==> config.mk <==
export PLATFORM = asap7
export DESIGN_NAME = regfile_write_ctrl
export DESIGN_NICKNAME = d
export VERILOG_FILES = /design/src/rtl/regfile_pkg.sv /design/src/rtl/regfile_write_ctrl_decoder5_32.sv /design/src/rtl/regfile_write_ctrl.sv
export SDC_FILE = /design/constraint.sdc
export NUM_CORES = 1
export LEC_CHECK = 0
export ABC_AREA = 1
export BUFFER_PORTS_ARGS = -buffer_cell BUFx2_ASAP7_75t_R
export CORE_MARGIN = 1.2
export CORE_UTILIZATION = 47
export CORNER = BC
export CTS_CLUSTER_DIAMETER = 25
export CTS_CLUSTER_SIZE = 25
export DETAILED_ROUTE_END_ITERATION = 6
export PLACE_DENSITY = 0.74
export SYNTH_ARGS = -nofsm -noshare
export SYNTH_HDL_FRONTEND = slang
export SYNTH_SLANG_ARGS = --single-unit
==> constraint.sdc <==
# times in ps, capacitances in fF
create_clock -name clk -period 280 [get_ports clk]
set_input_delay 0 -clock clk [delete_from_list [all_inputs] [get_ports clk]]
set_output_delay 0 -clock clk [all_outputs]
set_load 2 [all_outputs]
==> src/rtl/regfile_pkg.sv <==
// regfile_pkg
//   Shared constants and types for the integer register-file write side.
//   Holds the register-file geometry, the write-buffer sizing and the
//   buffered write-entry type.
package regfile_pkg;

    localparam int ADDR_W   = 5;
    localparam int NREGS    = 32;
    localparam int DATA_W   = 64;
    localparam int ZERO_REG = 31;

    // Write-buffer geometry. DEPTH must be a power of two so that the pointers
    // wrap naturally. CNT_W must be wide enough to hold the value DEPTH itself.
    localparam int DEPTH = 2;
    localparam int PTR_W = $clog2(DEPTH);
    localparam int CNT_W = $clog2(DEPTH + 1);

    typedef logic [ADDR_W-1:0] reg_addr_t;
    typedef logic [DATA_W-1:0] reg_data_t;

    typedef struct packed {
        reg_addr_t addr;
        reg_data_t data;
    } wr_entry_t;

endpackage

==> src/rtl/regfile_write_ctrl_decoder5_32.sv <==
// decoder5_32
//   Combinational address-to-one-hot decoder with enable. This is the inverse
//   of the read-side 32:1 select tree.
// Ports:
//   en_i      in   1       enable; all outputs are 0 when low
//   addr_i    in   ADDR_W  register index
//   onehot_o  out  NREGS   one-hot decode of addr_i, qualified by en_i
module decoder5_32
    import regfile_pkg::*;
(
    input  logic              en_i,
    input  logic [ADDR_W-1:0] addr_i,
    output logic [NREGS-1:0]  onehot_o
);

    for (genvar gi = 0; gi < NREGS; gi++) begin : g_bit
        assign onehot_o[gi] = en_i && (addr_i == ADDR_W'(gi));
    end

endmodule

==> src/rtl/regfile_write_ctrl.sv <==
// regfile_write_ctrl
//   Write-side controller for the 32 x 64-bit register file. It accepts
//   write-back requests over valid/ready and buffers up to DEPTH of them while
//   the register file is stalled. It issues one registered one-hot write per
//   cycle in acceptance order. It also exports a registered pending-address
//   mask, which the hazard unit uses to detect RAW hazards.
// Ports:
//   clk           in   1       rising-edge clock
//   reset         in   1       synchronous active-high reset
//   wr_valid      in   1       write-back request valid
//   wr_ready      out  1       buffer has room (request taken when valid&&ready)
//   wr_addr       in   ADDR_W  destination register
//   wr_data       in   DATA_W  write data
//   stall         in   1       register file unavailable; nothing issues
//   we_onehot     out  NREGS   registered one-hot write enable
//   wdata_out     out  DATA_W  registered write data qualified by we_onehot
//   pending_mask  out  NREGS   registers targeted by buffered or issuing writes
//   buf_count     out  2       occupied buffer entries
module regfile_write_ctrl
    import regfile_pkg::*;
(
    input  logic              clk,
    input  logic              reset,
    input  logic              wr_valid,
    output logic              wr_ready,
    input  logic [ADDR_W-1:0] wr_addr,
    input  logic [DATA_W-1:0] wr_data,
    input  logic              stall,
    output logic [NREGS-1:0]  we_onehot,
    output logic [DATA_W-1:0] wdata_out,
    output logic [NREGS-1:0]  pending_mask,
    output logic [1:0]        buf_count
);

    // ------------------------------------------------------------------
    // State
    // ------------------------------------------------------------------
    wr_entry_t              buf_q [DEPTH];
    wr_entry_t              buf_d [DEPTH];
    logic [PTR_W-1:0]       head_q, head_d;
    logic [PTR_W-1:0]       tail_q, tail_d;
    logic [CNT_W-1:0]       count_q, count_d;
    logic [NREGS-1:0]       we_q, we_d;
    reg_data_t              wdata_q, wdata_d;
    logic [NREGS-1:0]       pend_q, pend_d;

    // ------------------------------------------------------------------
    // Handshake and control decisions
    // ------------------------------------------------------------------
    logic      accept;
    logic      push;
    logic      pop;
    logic      bypass;
    logic      enq;
    wr_entry_t head_entry;
    reg_addr_t issue_addr;
    logic      issue_en;

    assign wr_ready   = (count_q < CNT_W'(DEPTH));
    assign accept     = wr_valid && wr_ready;
    // XZR writes are consumed by the handshake but never reach the buffer.
    assign push       = accept && (wr_addr != ADDR_W'(ZERO_REG));
    assign pop        = !stall && (count_q != '0);
    // An empty, unstalled buffer forwards the request straight to the outputs.
    assign bypass     = push && (count_q == '0) && !stall;
    assign enq        = push && !bypass;
    assign head_entry = buf_q[head_q];

    // The buffer head takes priority. Bypass can only happen when the buffer
    // is empty, so the two sources never compete.
    assign issue_en   = pop || bypass;
    assign issue_addr = pop ? head_entry.addr : wr_addr;

    logic [NREGS-1:0] issue_onehot;

    decoder5_32 u_issue_dec (
        .en_i     (issue_en),
        .addr_i   (issue_addr),
        .onehot_o (issue_onehot)
    );

    // ------------------------------------------------------------------
    // Next-state logic
    // ------------------------------------------------------------------
    always_comb begin
        buf_d   = buf_q;
        head_d  = head_q;
        tail_d  = tail_q;
        count_d = count_q;
        we_d    = issue_onehot;
        wdata_d = wdata_q;

        if (pop) begin
            wdata_d = head_entry.data;
            head_d  = head_q + PTR_W'(1);
        end else if (bypass) begin
            wdata_d = wr_data;
        end

        if (enq) begin
            buf_d[tail_q] = '{addr: wr_addr, data: wr_data};
            tail_d        = tail_q + PTR_W'(1);
        end

        count_d = count_q + CNT_W'(enq) - CNT_W'(pop);
    end

    // ------------------------------------------------------------------
    // Pending mask: computed from the post-edge buffer contents, so that it
    // lines up with the registered we_onehot it is ORed with.
    // ------------------------------------------------------------------
    logic [NREGS-1:0] slot_mask [DEPTH];

    for (genvar gi = 0; gi < DEPTH; gi++) begin : g_slot
        localparam logic [PTR_W-1:0] SLOT = PTR_W'(gi);
        logic [PTR_W-1:0] offset;
        logic             slot_valid;

        // A slot is occupied when its distance from the head is below the
        // count.
        assign offset     = SLOT - head_d;
        assign slot_valid = (CNT_W'(offset) < count_d);

        decoder5_32 u_pend_dec (
            .en_i     (slot_valid),
            .addr_i   (buf_d[gi].addr),
            .onehot_o (slot_mask[gi])
        );
    end

    always_comb begin
        pend_d = we_d;
        for (int i = 0; i < DEPTH; i++) begin
            pend_d = pend_d | slot_mask[i];
        end
    end

    // ------------------------------------------------------------------
    // Registers
    // ------------------------------------------------------------------
    always_ff @(posedge clk) begin
        if (reset) begin
            for (int i = 0; i < DEPTH; i++) begin
                buf_q[i] <= '0;
            end
            head_q  <= '0;
            tail_q  <= '0;
            count_q <= '0;
            we_q    <= '0;
            wdata_q <= '0;
            pend_q  <= '0;
        end else begin
            buf_q   <= buf_d;
            head_q  <= head_d;
            tail_q  <= tail_d;
            count_q <= count_d;
            we_q    <= we_d;
            wdata_q <= wdata_d;
            pend_q  <= pend_d;
        end
    end

    assign we_onehot    = we_q;
    assign wdata_out    = wdata_q;
    assign pending_mask = pend_q;
    assign buf_count    = 2'(count_q);

endmodule

# Word level (Yosys, flattened, before mapping)
# Cells that the tools add are included.
dict set report totals {
  reg_bits 270
  out_inout_bits 131
  wordCells 243
}
dict set report op_classes {
  n_addsub 6
  n_lt_le_gt_ge 6
  n_eq_ne 94
  n_mux 11
  n_bitwise 4
  n_reduce_logical 112
}
# operator count
set ops {}
lappend ops {{$mux 69} 4}
lappend ops {{$eq 5x5->1 const B} 48}
lappend ops {{$bwmux 138} 1}
lappend ops {{$mux 138} 1}
lappend ops {{$mux 64} 2}
lappend ops {{$eq 5x4->1 const B} 24}
lappend ops {{$logic_and 1x1->1} 103}
lappend ops {{$demux 69 s1} 1}
lappend ops {{$or 32x32->32} 2}
lappend ops {{$eq 5x3->1 const B} 12}
lappend ops {{$eq 5x2->1 const B} 6}
lappend ops {{$eq 5x1->1 const B} 3}
lappend ops {{$logic_not 5->1} 3}
lappend ops {{$mux 5} 1}
lappend ops {{$ne 5x5->1 const B} 1}
lappend ops {{$ge 2x2->1 const B} 2}
lappend ops {{$lt 1x2->1} 2}
lappend ops {{$not 1->2} 2}
lappend ops {{$reduce_bool 2->1} 2}
lappend ops {{$add 1x1->1 const B} 2}
lappend ops {{$add 2x1->2} 1}
lappend ops {{$logic_not 1->1} 2}
lappend ops {{$logic_not 2->1} 1}
lappend ops {{$lt 2x1->1 const B} 1}
lappend ops {{other kinds (5)} 6}

# Longest topological paths before layout
# Gate-level depths: netlist of run 1.
dict set report logic_depth {
  depth_word 13
  mapped_depth 12
  ltp_nobuf 11
}

# By module
# A second synthesis of run 1 with hierarchy kept.
dict set report hier_totals {
  cells_unflattened 1765
  hier_area_um2 222.360
}
# module instances cells_per_inst area_each_um2 seq_area_each_um2
set modules_own_cells {}
lappend modules_own_cells {regfile_write_ctrl 1 1573 195.153 78.732}
lappend modules_own_cells {decoder5_32 3 64 9.069 0.000}

# Worst setup path before layout of run 1
# Ideal clock, no wire load.
dict set report synth_path {
  path_kind {register -> register}
  startpoint {register count_q[0] (netlist: buf_count[0])}
  endpoint {register pend_q[10] (netlist: pending_mask[10])}
  arrival_ps 221.0
  t_required_ps 266.1
  slack_ps 45.1
  path_stages_with_launch 11
  n_path_buf 1
  period_less_slack_ps 234.9
  cell_sequence {DFFHQNx1 -> AND2x2 -> NOR2x2 -> INVx4 -> NAND2x2 -> AND3x1 -> OAI21x1 -> AOI21x1 -> BUFx6f -> NAND2x1 -> AOI21x1}
}
dict set report synth_via {
  elab_chain_len 13
  elab_cells_between_ends 28
  classes_between {add/sub: 4; order compare: 3; eq/ne: 3; mux: 3; bitwise: 2; reduce/logical: 13}
}
# element line
set synth_rtl {}
lappend synth_rtl {{start, declared} regfile_write_ctrl.sv:42} ;# logic [CNT_W-1:0] count_q, count_d;
lappend synth_rtl {{start signal, assigned} regfile_write_ctrl.sv:156} ;# count_q <= count_d;
lappend synth_rtl {{$lt 2x2->1} regfile_write_ctrl.sv:59} ;# assign wr_ready = (count_q < CNT_W'(DEPTH));
lappend synth_rtl {{$logic_and 1x1->1} regfile_write_ctrl.sv:60} ;# assign accept = wr_valid && wr_ready;
lappend synth_rtl {{$logic_and 1x1->1} regfile_write_ctrl.sv:62} ;# assign push = accept && (wr_addr != ADDR_W'(ZERO_REG));
lappend synth_rtl {{$logic_and 1x1->1 (2 in series)} regfile_write_ctrl.sv:65} ;# assign bypass = push && (count_q == '0) && !stall;
lappend synth_rtl {{$logic_not 1->1} regfile_write_ctrl.sv:66} ;# assign enq = push && !bypass;
lappend synth_rtl {{$logic_and 1x1->1} regfile_write_ctrl.sv:66}
lappend synth_rtl {{$add 2x1->2} regfile_write_ctrl.sv:105} ;# count_d = count_q + CNT_W'(enq) - CNT_W'(pop);
lappend synth_rtl {{$sub 2x1->2} regfile_write_ctrl.sv:105}
lappend synth_rtl {{$lt 1x2->1} regfile_write_ctrl.sv:122} ;# assign slot_valid = (CNT_W'(offset) < count_d);
lappend synth_rtl {{$logic_and 1x1->1} regfile_write_ctrl_decoder5_32.sv:17} ;# assign onehot_o[gi] = en_i && (addr_i == ADDR_W'(gi));
lappend synth_rtl {{$or 32x32->32} regfile_write_ctrl.sv:134} ;# pend_d = pend_d | slot_mask[i];
lappend synth_rtl {{$or 32x32->32 *} regfile_write_ctrl.sv:134}
lappend synth_rtl {{end signal, assigned} regfile_write_ctrl.sv:159} ;# pend_q <= pend_d;
lappend synth_rtl {{end, declared} regfile_write_ctrl.sv:45} ;# logic [NREGS-1:0] pend_q, pend_d;
# Every way passes the cells marked *; elsewhere a longest branch is shown, timed or not.
# A chain may end at the register's enable or synchronous reset.

# Worst setup path in the final report of run 1
dict set report layout_path {
  startpoint {register count_q[1] (netlist: buf_count[1])}
  endpoint {register buf_q[35] (netlist bit)}
}
dict set report layout_via {
  elab_chain_len 7
  elab_cells_between_ends 8
  classes_between {order compare: 1; reduce/logical: 7}
}
# element line
set layout_rtl {}
lappend layout_rtl {{$lt 2x2->1} regfile_write_ctrl.sv:59}
lappend layout_rtl {{$logic_and 1x1->1} regfile_write_ctrl.sv:60}
lappend layout_rtl {{$logic_and 1x1->1} regfile_write_ctrl.sv:62}
lappend layout_rtl {{$logic_and 1x1->1 (2 in series)} regfile_write_ctrl.sv:65}
lappend layout_rtl {{$logic_not 1->1} regfile_write_ctrl.sv:66}
lappend layout_rtl {{$logic_and 1x1->1 *} regfile_write_ctrl.sv:66}
lappend layout_rtl {{end signal, assigned} regfile_write_ctrl.sv:153} ;# buf_q <= buf_d;
lappend layout_rtl {{end, declared} regfile_write_ctrl.sv:38} ;# wr_entry_t buf_q [DEPTH];
# Marked as above.

==> flow_summary.yaml, run 1 <==
final_layout:
  final_cell_mix: "BUFx2 (599), INVx1 (278), DFFHQNx1 (269)"
  syn2layout_area_growth_pct: 22.6
  antenna_cells: 0
  final_common_cell: "BUFx2"
  nets: 2304
  fill_cells: 2183
  fin_cells: 2383
  fin_area_um2: 249
  multiInputGateArea_um2: 102
  drive_gt1_share_pct: 41.8
  regArea_um2: 78.8
placed_design:
  dp_cells: 1970
  io_buffers: 203
  placement.cell_area_um2: 217
  gp_congestion: 0.570
  hpwl_mm: 3.04
  dp_slack_ps: 32.9
clock_network:
  clkSinkCount: 270
  cts_buffers: 14
  clock_path_buffers: 3
  post-cts-setup-buffers: 0
  clock_latency_ps: 71
  clk_pin_slew_ps: 21
  cts_root_buf: "BUFx4"
  htree_levels: 1
  cts_tree: "built"
grt:
  track_usage_pct: 10.4
  grt_max_degree: 85
  overflow: 0
  grt_pass1_vias: 15200
  grt_pass1_wl_mm: 7.36
worst_setup_path:
  reg2reg_slack_ps: 10
  crit_type: "reg2reg"
  worstSetupStartpointType: "register"
  worstPathRequired_ps: 341
  crit_start: "buf_count[1]"
  critPathArrivalTime_ps: 331
  end_kind: "register"
  worstReg2RegStart: "buf_count[1]"
  critPathMaxFanout: 38
synthesis:
  yosys.area.top_type: "DFFHQNx1"
  synth_cell_types: 25
  syn_area_um2: 203
  synth_warnings: 1
  synth_area_leaders: "DFFHQNx1 (39%), AO21x1 (8.8%), NOR2x1 (8.8%)"
  synth_seq_area_share_pct: 38.8
  avgSynthCellArea_um2: 0.120
  yosysTopAreaCellShare_pct: 38.8
  syn_inst: 1694
  ys_ff_latch: 270
  syn_nets: 1767
timing:
  fin_ws_ps: 10.1
  tns_ps: 0
  period_minus_slack_ps: 270
  fin_crit_sh_pct: 96.4
  slew_violations: 0
  setup_violations: 0
  hold_viol_final: 0
  grt_setup_unrepaired: "false"
  worst_slew_pin_slew_ps: 252
  slew_headroom_pct: 21.1
  clock.fmax_mhz: 3700
  clock_skew_ps: 5.64
drt:
  viasPerCell: 6.69
  drt_wl_total_mm: 4.67
  drt-pass1-iter-count: 4
  top_layer: "M5"
  wl_per_cell_um: 1.96
  wl_m2_mm: 1.74
  ant_nets: 0
  route.m3.wl_mm: 2.40
  drc_errors: 0
  wl_m4_um: 375
  vias: 15900
  first_iter_violations: 310
status:
  outcome: "finished, final reports clean"
floorplanning:
  die_h_um: 23.2
  fp.coreArea_um2: 424
  rows: 76
  die_area_um2: 537
  boundaryPins: 204
  start_util_pct: 47.8
  dieWidth_um: 23.2
hold_path:
  hp-class: "in2reg"
  hold_start: "wr_addr[0]"
job:
  max_cap_viol_count: 0
power_and_ir_drop:
  p_total_mw: 3.35
  peakVddDrop_uv: 5340
  power_leakage_nw: 149
  power.density_nw_per_um2: 13500
-- synth_stat cells, drive strengths merged --
cell,number
AND2,45
AND3,3
AO21,204
AOI21,135
BUF,118
DFFHQN,270
INV,290
NAND2,162
NAND3,11
NOR2,207
NOR3,33
OA21,130
OA211,64
OAI21,21
XOR2,1
-- timing repair --
action,4_1_cts,5_1_grt
endpoints found under the hold margin,209,0
gates resized for setup,0,2
hold buffers,397,0
setup endpoints to repair,0,14
-- report_power, final --
group          internal [mW]  switching, mW
combinational          0.442          0.549
sequential              1.59         0.0469
clock                  0.269          0.447
-- sequential cells by signal (all words and copies together), names as in the netlist --
signal,flops
buf_count,2
buf_q,138
head_q,1
pending_mask,32
tail_q,1
wdata_out,64
we_onehot,32
-- logic make-up after synthesis --
| logic type | synth area share, % |
|---|---|
| AOI/OAI and AO/OA | 28.0 |
| and+or+nand+nor | 22.2 |
| DFF | 38.8 |
| xor gates and xnor gates | 0.0791 |
| buffers and inverters | 10.9 |
-- worst paths after layout --
path | to | cells after the start
hold / removal | buf_q[133] | 7
hold reg to reg | buf_q[63] | 1
setup / recovery | buf_q[35] | 11
setup reg to reg | buf_q[35] | 11
-- layout make-up --
| cell class | count | share of cell area, % |
|---|---|---|
| Clock buffer | 16 | 1.14 |
| Inverter | 290 | 5.21 |
| Multi-Input combinational cell | 1016 | 41.0 |
| Sequential cell | 270 | 31.7 |
| Tap cell | 152 | 1.78 |
| Timing Repair Buffer | 639 | 19.2 |
-- stage by stage --
stage,utilization (%),hold slack [ps]
after detailed placement,51.1,31.9
after floorplan,-,17.7
after CTS,58.6,0.0526
final,58.6,3.75
after global routing,58.6,3.63
after global placement,51.1,31.9
-- worst max-delay path: stages (launching register included) --
cell	delay [ps]
DFFHQNx1	45
AND2x2	22
INVx1	8
AOI21x1	13
BUFx2	21
NAND2x2	17
NOR2x1	20
BUFx4f	33
AO21x1	27
BUFx2	15
AOI21x1	8
BUFx2	14
-- routing by layer --
layer  vias to the layer above  track usage (%)
M1                        6411                -
M2                        8536             23.1
M3                         800             22.7
M4                         184             1.89
M5                           0             2.21
M6                           0                0
M7                           -                0
Power figures use the tool's default switching activity.
==> inputs of run 2 (changes only) <==
==> constraint.sdc (replaced) <==
# times in ps, capacitances in fF
create_clock -name clk -period 280 [get_ports clk]
set_input_delay 28 -clock clk [delete_from_list [all_inputs] [get_ports clk]]
set_output_delay 28 -clock clk [all_outputs]
set_load 2 [all_outputs]
==> run 2 against run 1 <==
Worst hold slack improved by 5.0 ps. Non-clock buffer count fell by 242. Flip-flop and latch count did not move. Total power fell by 1.8%. Setup slack got worse by 2.9 ps. Design area fell by 6.8%. Final cell count fell by 10%. Clock power rose by 2.9%. Sequential power barely moved. Fmax fell by 1.1%. Largest cell class unchanged. Highest routed layer unchanged.
==> flow_summary.yaml, run 2 (same netlist as run 1, synthesis figures left out) <==
final_layout:
  syn2layout_area_growth_pct: 14.3
  largest_register_ffs: 138
  final_common_cell: "BUFx2"
  final_cell_mix: "BUFx2 (355), INVx1 (278), DFFHQNx1 (269)"
  regArea_um2: 78.8
  fill_cells: 2191
  drive_gt1_share_pct: 34.9
  fin_cells: 2145
  antenna_cells: 0
  nets: 2062
  largest-register: "buf_q"
  multiInputGateArea_um2: 102
power_and_ir_drop:
  p_int_mw: 2.26
  power.net_switching_mw: 1.03
  pwr-share-clk_pct: 22.4
  p_seq_share_pct: 49.9
  peakVddDrop_uv: 5300
  swShare_pct: 31.2
  comb_power_share_pct: 27.7
  power.density_nw_per_um2: 14200
  p_total_mw: 3.29
  power_leakage_nw: 139
grt:
  overflow: 0
  grt_max_degree: 83
  grt_pass1_wl_mm: 6.92
  track_usage_pct: 9.70
  grt_pass1_vias: 13900
job:
  max_cap_viol_count: 0
timing:
  fin_crit_sh_pct: 97.4
  slew_violations: 0
  period_minus_slack_ps: 273
  hold_viol_final: 0
  setup_violations: 0
  clock_skew_ps: 5.34
  tns_ps: 0
  clock.fmax_mhz: 3660
  worst_slew_pin_slew_ps: 198
  fin_ws_ps: 7.14
  slew_headroom_pct: 38.1
  grt_setup_unrepaired: "false"
worst_setup_path:
  path_cells: "AND2x2 > INVx1 > AOI21x1 > NAND2x2 > NOR2x1 > BUFx4 > AO21x1 > BUFx2 > AOI21x1 > BUFx2"
  slowest_stage: "DFFHQNx1"
  critPathArrivalTime_ps: 334
  end_kind: "register"
  worstSetupStartpointType: "register"
  slowest_delay_ps: 45
  worstPathRequired_ps: 341
  worst_r2r_endpoint: "buf_q[20]"
  reg2reg_slack_ps: 7
  critPathMaxFanout: 44
  reg2regPathDepth: 10
  crit_type: "reg2reg"
  worstReg2RegStart: "buf_count[1]"
drt:
  viasPerCell: 6.90
  drc_errors: 0
  drt_wl_total_mm: 4.40
  vias: 14800
  ant_nets: 0
  wl_per_cell_um: 2.05
  drt-pass1-iter-count: 3
  first_iter_violations: 281
placed_design:
  dp_cells: 1973
  dp_slack_ps: 32.7
  io_buffers: 203
  gp_congestion: 0.562
  hpwl_mm: 3.03
clock_network:
  cts_root_buf: "BUFx4"
  clkSinkCount: 270
  cts_buffers: 14
  clk_pin_slew_ps: 24
  clock_latency_ps: 71
  htree_levels: 1
  clock_path_buffers: 3
  cts_tree: "built"
hold_path:
  hold-path-cell-count: 6
  hold_path_end: "buf_q[17]"
  hold_start: "wr_data[17]"
  hp-class: "in2reg"
floorplanning:
  die_h_um: 23.2
  start_util_pct: 47.8
  die_area_um2: 537
  fp.coreArea_um2: 424
  boundaryPins: 204
  rows: 76
  dieWidth_um: 23.2
status:
  outcome: "finished, final reports clean"
[run 2: layout make-up]
cell class	count	share of cell area, %
Multi-Input combinational cell	1016	44.0
Sequential cell	270	34.0
Timing Repair Buffer	397	13.2
Inverter	290	5.59
Tap cell	152	1.91
Clock buffer	20	1.35
[run 2: power groups by stage]
| stage | combinational [mW] | sequential [mW] | clock (mW) |
|---|---|---|---|
| floorplan | 0.726 | 1.69 | 0 |
| global placement | 0.856 | 1.70 | 0 |
| detailed placement | 0.863 | 1.70 | 0 |
| CTS | 0.911 | 1.64 | 0.746 |
| global route | 0.954 | 1.65 | 0.778 |
| finish | 0.912 | 1.64 | 0.738 |
[run 2: worst max path at each step]
stage,start,end,slack (ps)
after floorplan,buf_count[0],pending_mask[10],45
after global placement,wr_addr[1],pending_mask[11],34
after detailed placement,wr_addr[1],pending_mask[11],33
after CTS,buf_count[1],buf_q[20],10
after global routing,buf_count[1],buf_q[19],5
final,buf_count[1],buf_q[20],7
[run 2: worst max-delay path, delay by kind of cell, from the launching register on]
kind                   cells  cell delay [ps]
DFF                        1               45
AOI/OAI and AO/OA          3               56
buffers and inverters      4               70
and+or+nand+nor            3               59
[run 2: through the flow]
stage | util [%] | hold slack [ps] | area [µm²]
2_1_floorplan | - | 35.5 | 203
3_3_place_gp | 51.2 | 36.4 | 217
3_5_place_dp | 51.2 | 36.8 | 217
4_1_cts | 54.5 | 5.86 | 231
5_1_grt | 54.6 | 6.16 | 232
6_report | 54.6 | 8.71 | 232
[run 2: layer usage]
| layer | global-route usage, % | wire, µm |
|---|---|---|
| M7 | 0 | 0 |
| M6 | 0 | 0 |
| M5 | 1.76 | 136 |
| M4 | 1.75 | 314 |
| M3 | 20.8 | 2230 |
| M2 | 22.6 | 1720 |
[run 2: what timing repair did]
item                                    in CTS  in global routing
setup buffers                                0                  3
endpoints found under the setup margin       0                  7
resized for setup                            0                  1
hold endpoints to repair                   138                  0
hold buffers                               149                  0
==> inputs of run 3 (changes only) <==
--- a/config.mk
+++ b/config.mk
@@ -13,7 +13,8 @@
 export CTS_CLUSTER_DIAMETER = 25
 export CTS_CLUSTER_SIZE = 25
 export DETAILED_ROUTE_END_ITERATION = 6
-export PLACE_DENSITY = 0.74
+export PLACE_DENSITY = 0.69
+export SLEW_MARGIN = 40
 export SYNTH_ARGS = -nofsm -noshare
 export SYNTH_HDL_FRONTEND = slang
 export SYNTH_SLANG_ARGS = --single-unit
==> run 3 against run 2 <==
Combinational power fell by 0.5%. Non-clock buffer count is 29 lower. Count of clock-buffer cells in the layout is the same. Global-route usage down 0.075 points. Critical endpoint is now buf_q[29]. Largest power group unchanged.
==> flow_summary.yaml, run 3 (same netlist as run 1, synthesis figures left out) <==
timing:
  worst_slew_pin_slew_ps: 110
  tns_ps: 0
  clock.fmax_mhz: 3730
  hold_viol_final: 0
  fin_crit_sh_pct: 95.7
  clock_skew_ps: 4.97
  slew_headroom_pct: 65.7
  grt_setup_unrepaired: "false"
  slew_violations: 0
  period_minus_slack_ps: 268
  setup_violations: 0
worst_setup_path:
  worstSetupStartpointType: "register"
  slowest_delay_ps: 46
  crit_type: "reg2reg"
  reg2reg_slack_ps: 12
  path_cells: "AND2x2 > INVx1 > AOI21x1 > NAND2x2 > NOR2x1 > BUFx3 > AO21x1 > BUFx2 > AOI21x1 > BUFx2"
  critPathArrivalTime_ps: 331
  reg2regPathDepth: 10
  end_kind: "register"
  worstReg2RegStart: "buf_count[1]"
  critPathMaxFanout: 40
  worst_r2r_endpoint: "buf_q[29]"
  slowest_stage: "DFFHQNx1"
  crit_start: "buf_count[1]"
  worstPathRequired_ps: 342
clock_network:
  cts_tree: "built"
  cts_root_buf: "BUFx4"
  post-cts-setup-buffers: 0
  clk_pin_slew_ps: 25
  clock_path_buffers: 3
  cts_resized: 0
  clkSinkCount: 270
  clock_latency_ps: 71
  cts_buffers: 14
  htree_levels: 1
drt:
  drc_errors: 0
  ant_nets: 0
  first_iter_violations: 278
  drt_wl_total_mm: 4.37
  vias: 14700
  wl_per_cell_um: 2.07
  viasPerCell: 6.94
  drt-pass1-iter-count: 4
final_layout:
  syn2layout_area_growth_pct: 13.6
  final_cell_mix: "BUFx2 (337), INVx1 (278), DFFHQNx1 (269)"
  drive_gt1_share_pct: 33.9
  final_common_cell: "BUFx2"
  largest-register: "buf_q"
  final_util_pct: 54.3
  antenna_cells: 0
  largest_register_ffs: 138
  fin_area_um2: 230
  nets: 2033
power_and_ir_drop:
  pwr-share-clk_pct: 22.4
  p_seq_share_pct: 50.0
  power_leakage_nw: 138
  peakVddDrop_uv: 6450
  power.density_nw_per_um2: 14200
  swShare_pct: 31.0
  p_int_mw: 2.26
  power.net_switching_mw: 1.02
  p_total_mw: 3.28
  comb_power_share_pct: 27.6
hold_path:
  hp-class: "in2reg"
  hold-path-cell-count: 5
  hold_path_end: "buf_q[8]"
  hold_start: "wr_data[8]"
placed_design:
  io_buffers: 203
  gp_congestion: 0.565
  hpwl_mm: 2.95
  placement.cell_area_um2: 217
grt:
  grt_max_degree: 129
  track_usage_pct: 9.63
  overflow: 0
  grt_pass1_vias: 13600
  grt_pass1_wl_mm: 6.87
job:
  max_cap_viol_count: 0
floorplanning:
  fp.coreArea_um2: 424
  boundaryPins: 204
  die_area_um2: 537
  rows: 76
  start_util_pct: 47.8
  dieWidth_um: 23.2
  die_h_um: 23.2
status:
  outcome: "finished, final reports clean"
-- run 3: worst max path at each step --
stage / end / depth (start not counted)
2_1_floorplan: pending_mask[10] / 10
3_3_place_gp: pending_mask[27] / 12
3_5_place_dp: pending_mask[9] / 12
4_1_cts: buf_q[29] / 10
5_1_grt: buf_q[29] / 10
6_report: buf_q[29] / 10
-- run 3: routing by layer --
metal | GRT usage (%) | vias to the layer above | wire, µm
M6 | 0 | 0 | 0
M3 | 19.8 | 659 | 2140
M4 | 1.91 | 144 | 320
M2 | 23.3 | 8013 | 1800
M5 | 1.56 | 0 | 120
M1 | - | 5873 | -
M7 | 0 | - | 0
-- run 3: area by class of cell --
type                            count  area (µm²)
Inverter                          290        12.9
Multi-Input combinational cell   1016         102
Clock buffer                       20        3.13
Sequential cell                   270        78.8
Timing Repair Buffer              368        29.1
Tap cell                          152        4.43
Fill cell                        2281         194
-- run 3: critical path, delay by kind of cell (launching register included) --
| kind | cells | cell delay [ps] |
|---|---|---|
| compound gates | 3 | 53 |
| flops | 1 | 46 |
| simple gates | 3 | 67 |
| buf+inv | 4 | 78 |
-- run 3: through the flow --
| step | std cells | hold slack, ps | setup slack [ps] |
|---|---|---|---|
| finish | 2116 | 2.18 | 12.0 |
| floorplan | 1694 | 35.5 | 45.1 |
| detailed placement | 1962 | 36.7 | 32.3 |
| CTS | 2112 | 0.170 | 18.5 |
| global route | 2116 | 1.13 | 6.21 |
| global placement | 1962 | 36.4 | 33.8 |
-- run 3: power groups by stage --
stage               Clock, mW  Sequential [mW]  Combinational (mW)
CTS                     0.746             1.64               0.902
finish                  0.733             1.64               0.907
floorplan                   0             1.69               0.726
global route            0.778             1.65               0.950
detailed placement          0             1.70               0.860
global placement            0             1.70               0.857
-- run 3: timing repair --
item	CTS	global route
setup endpoints to repair	0	27
hold endpoints to repair	139	0
hold buffers	130	0
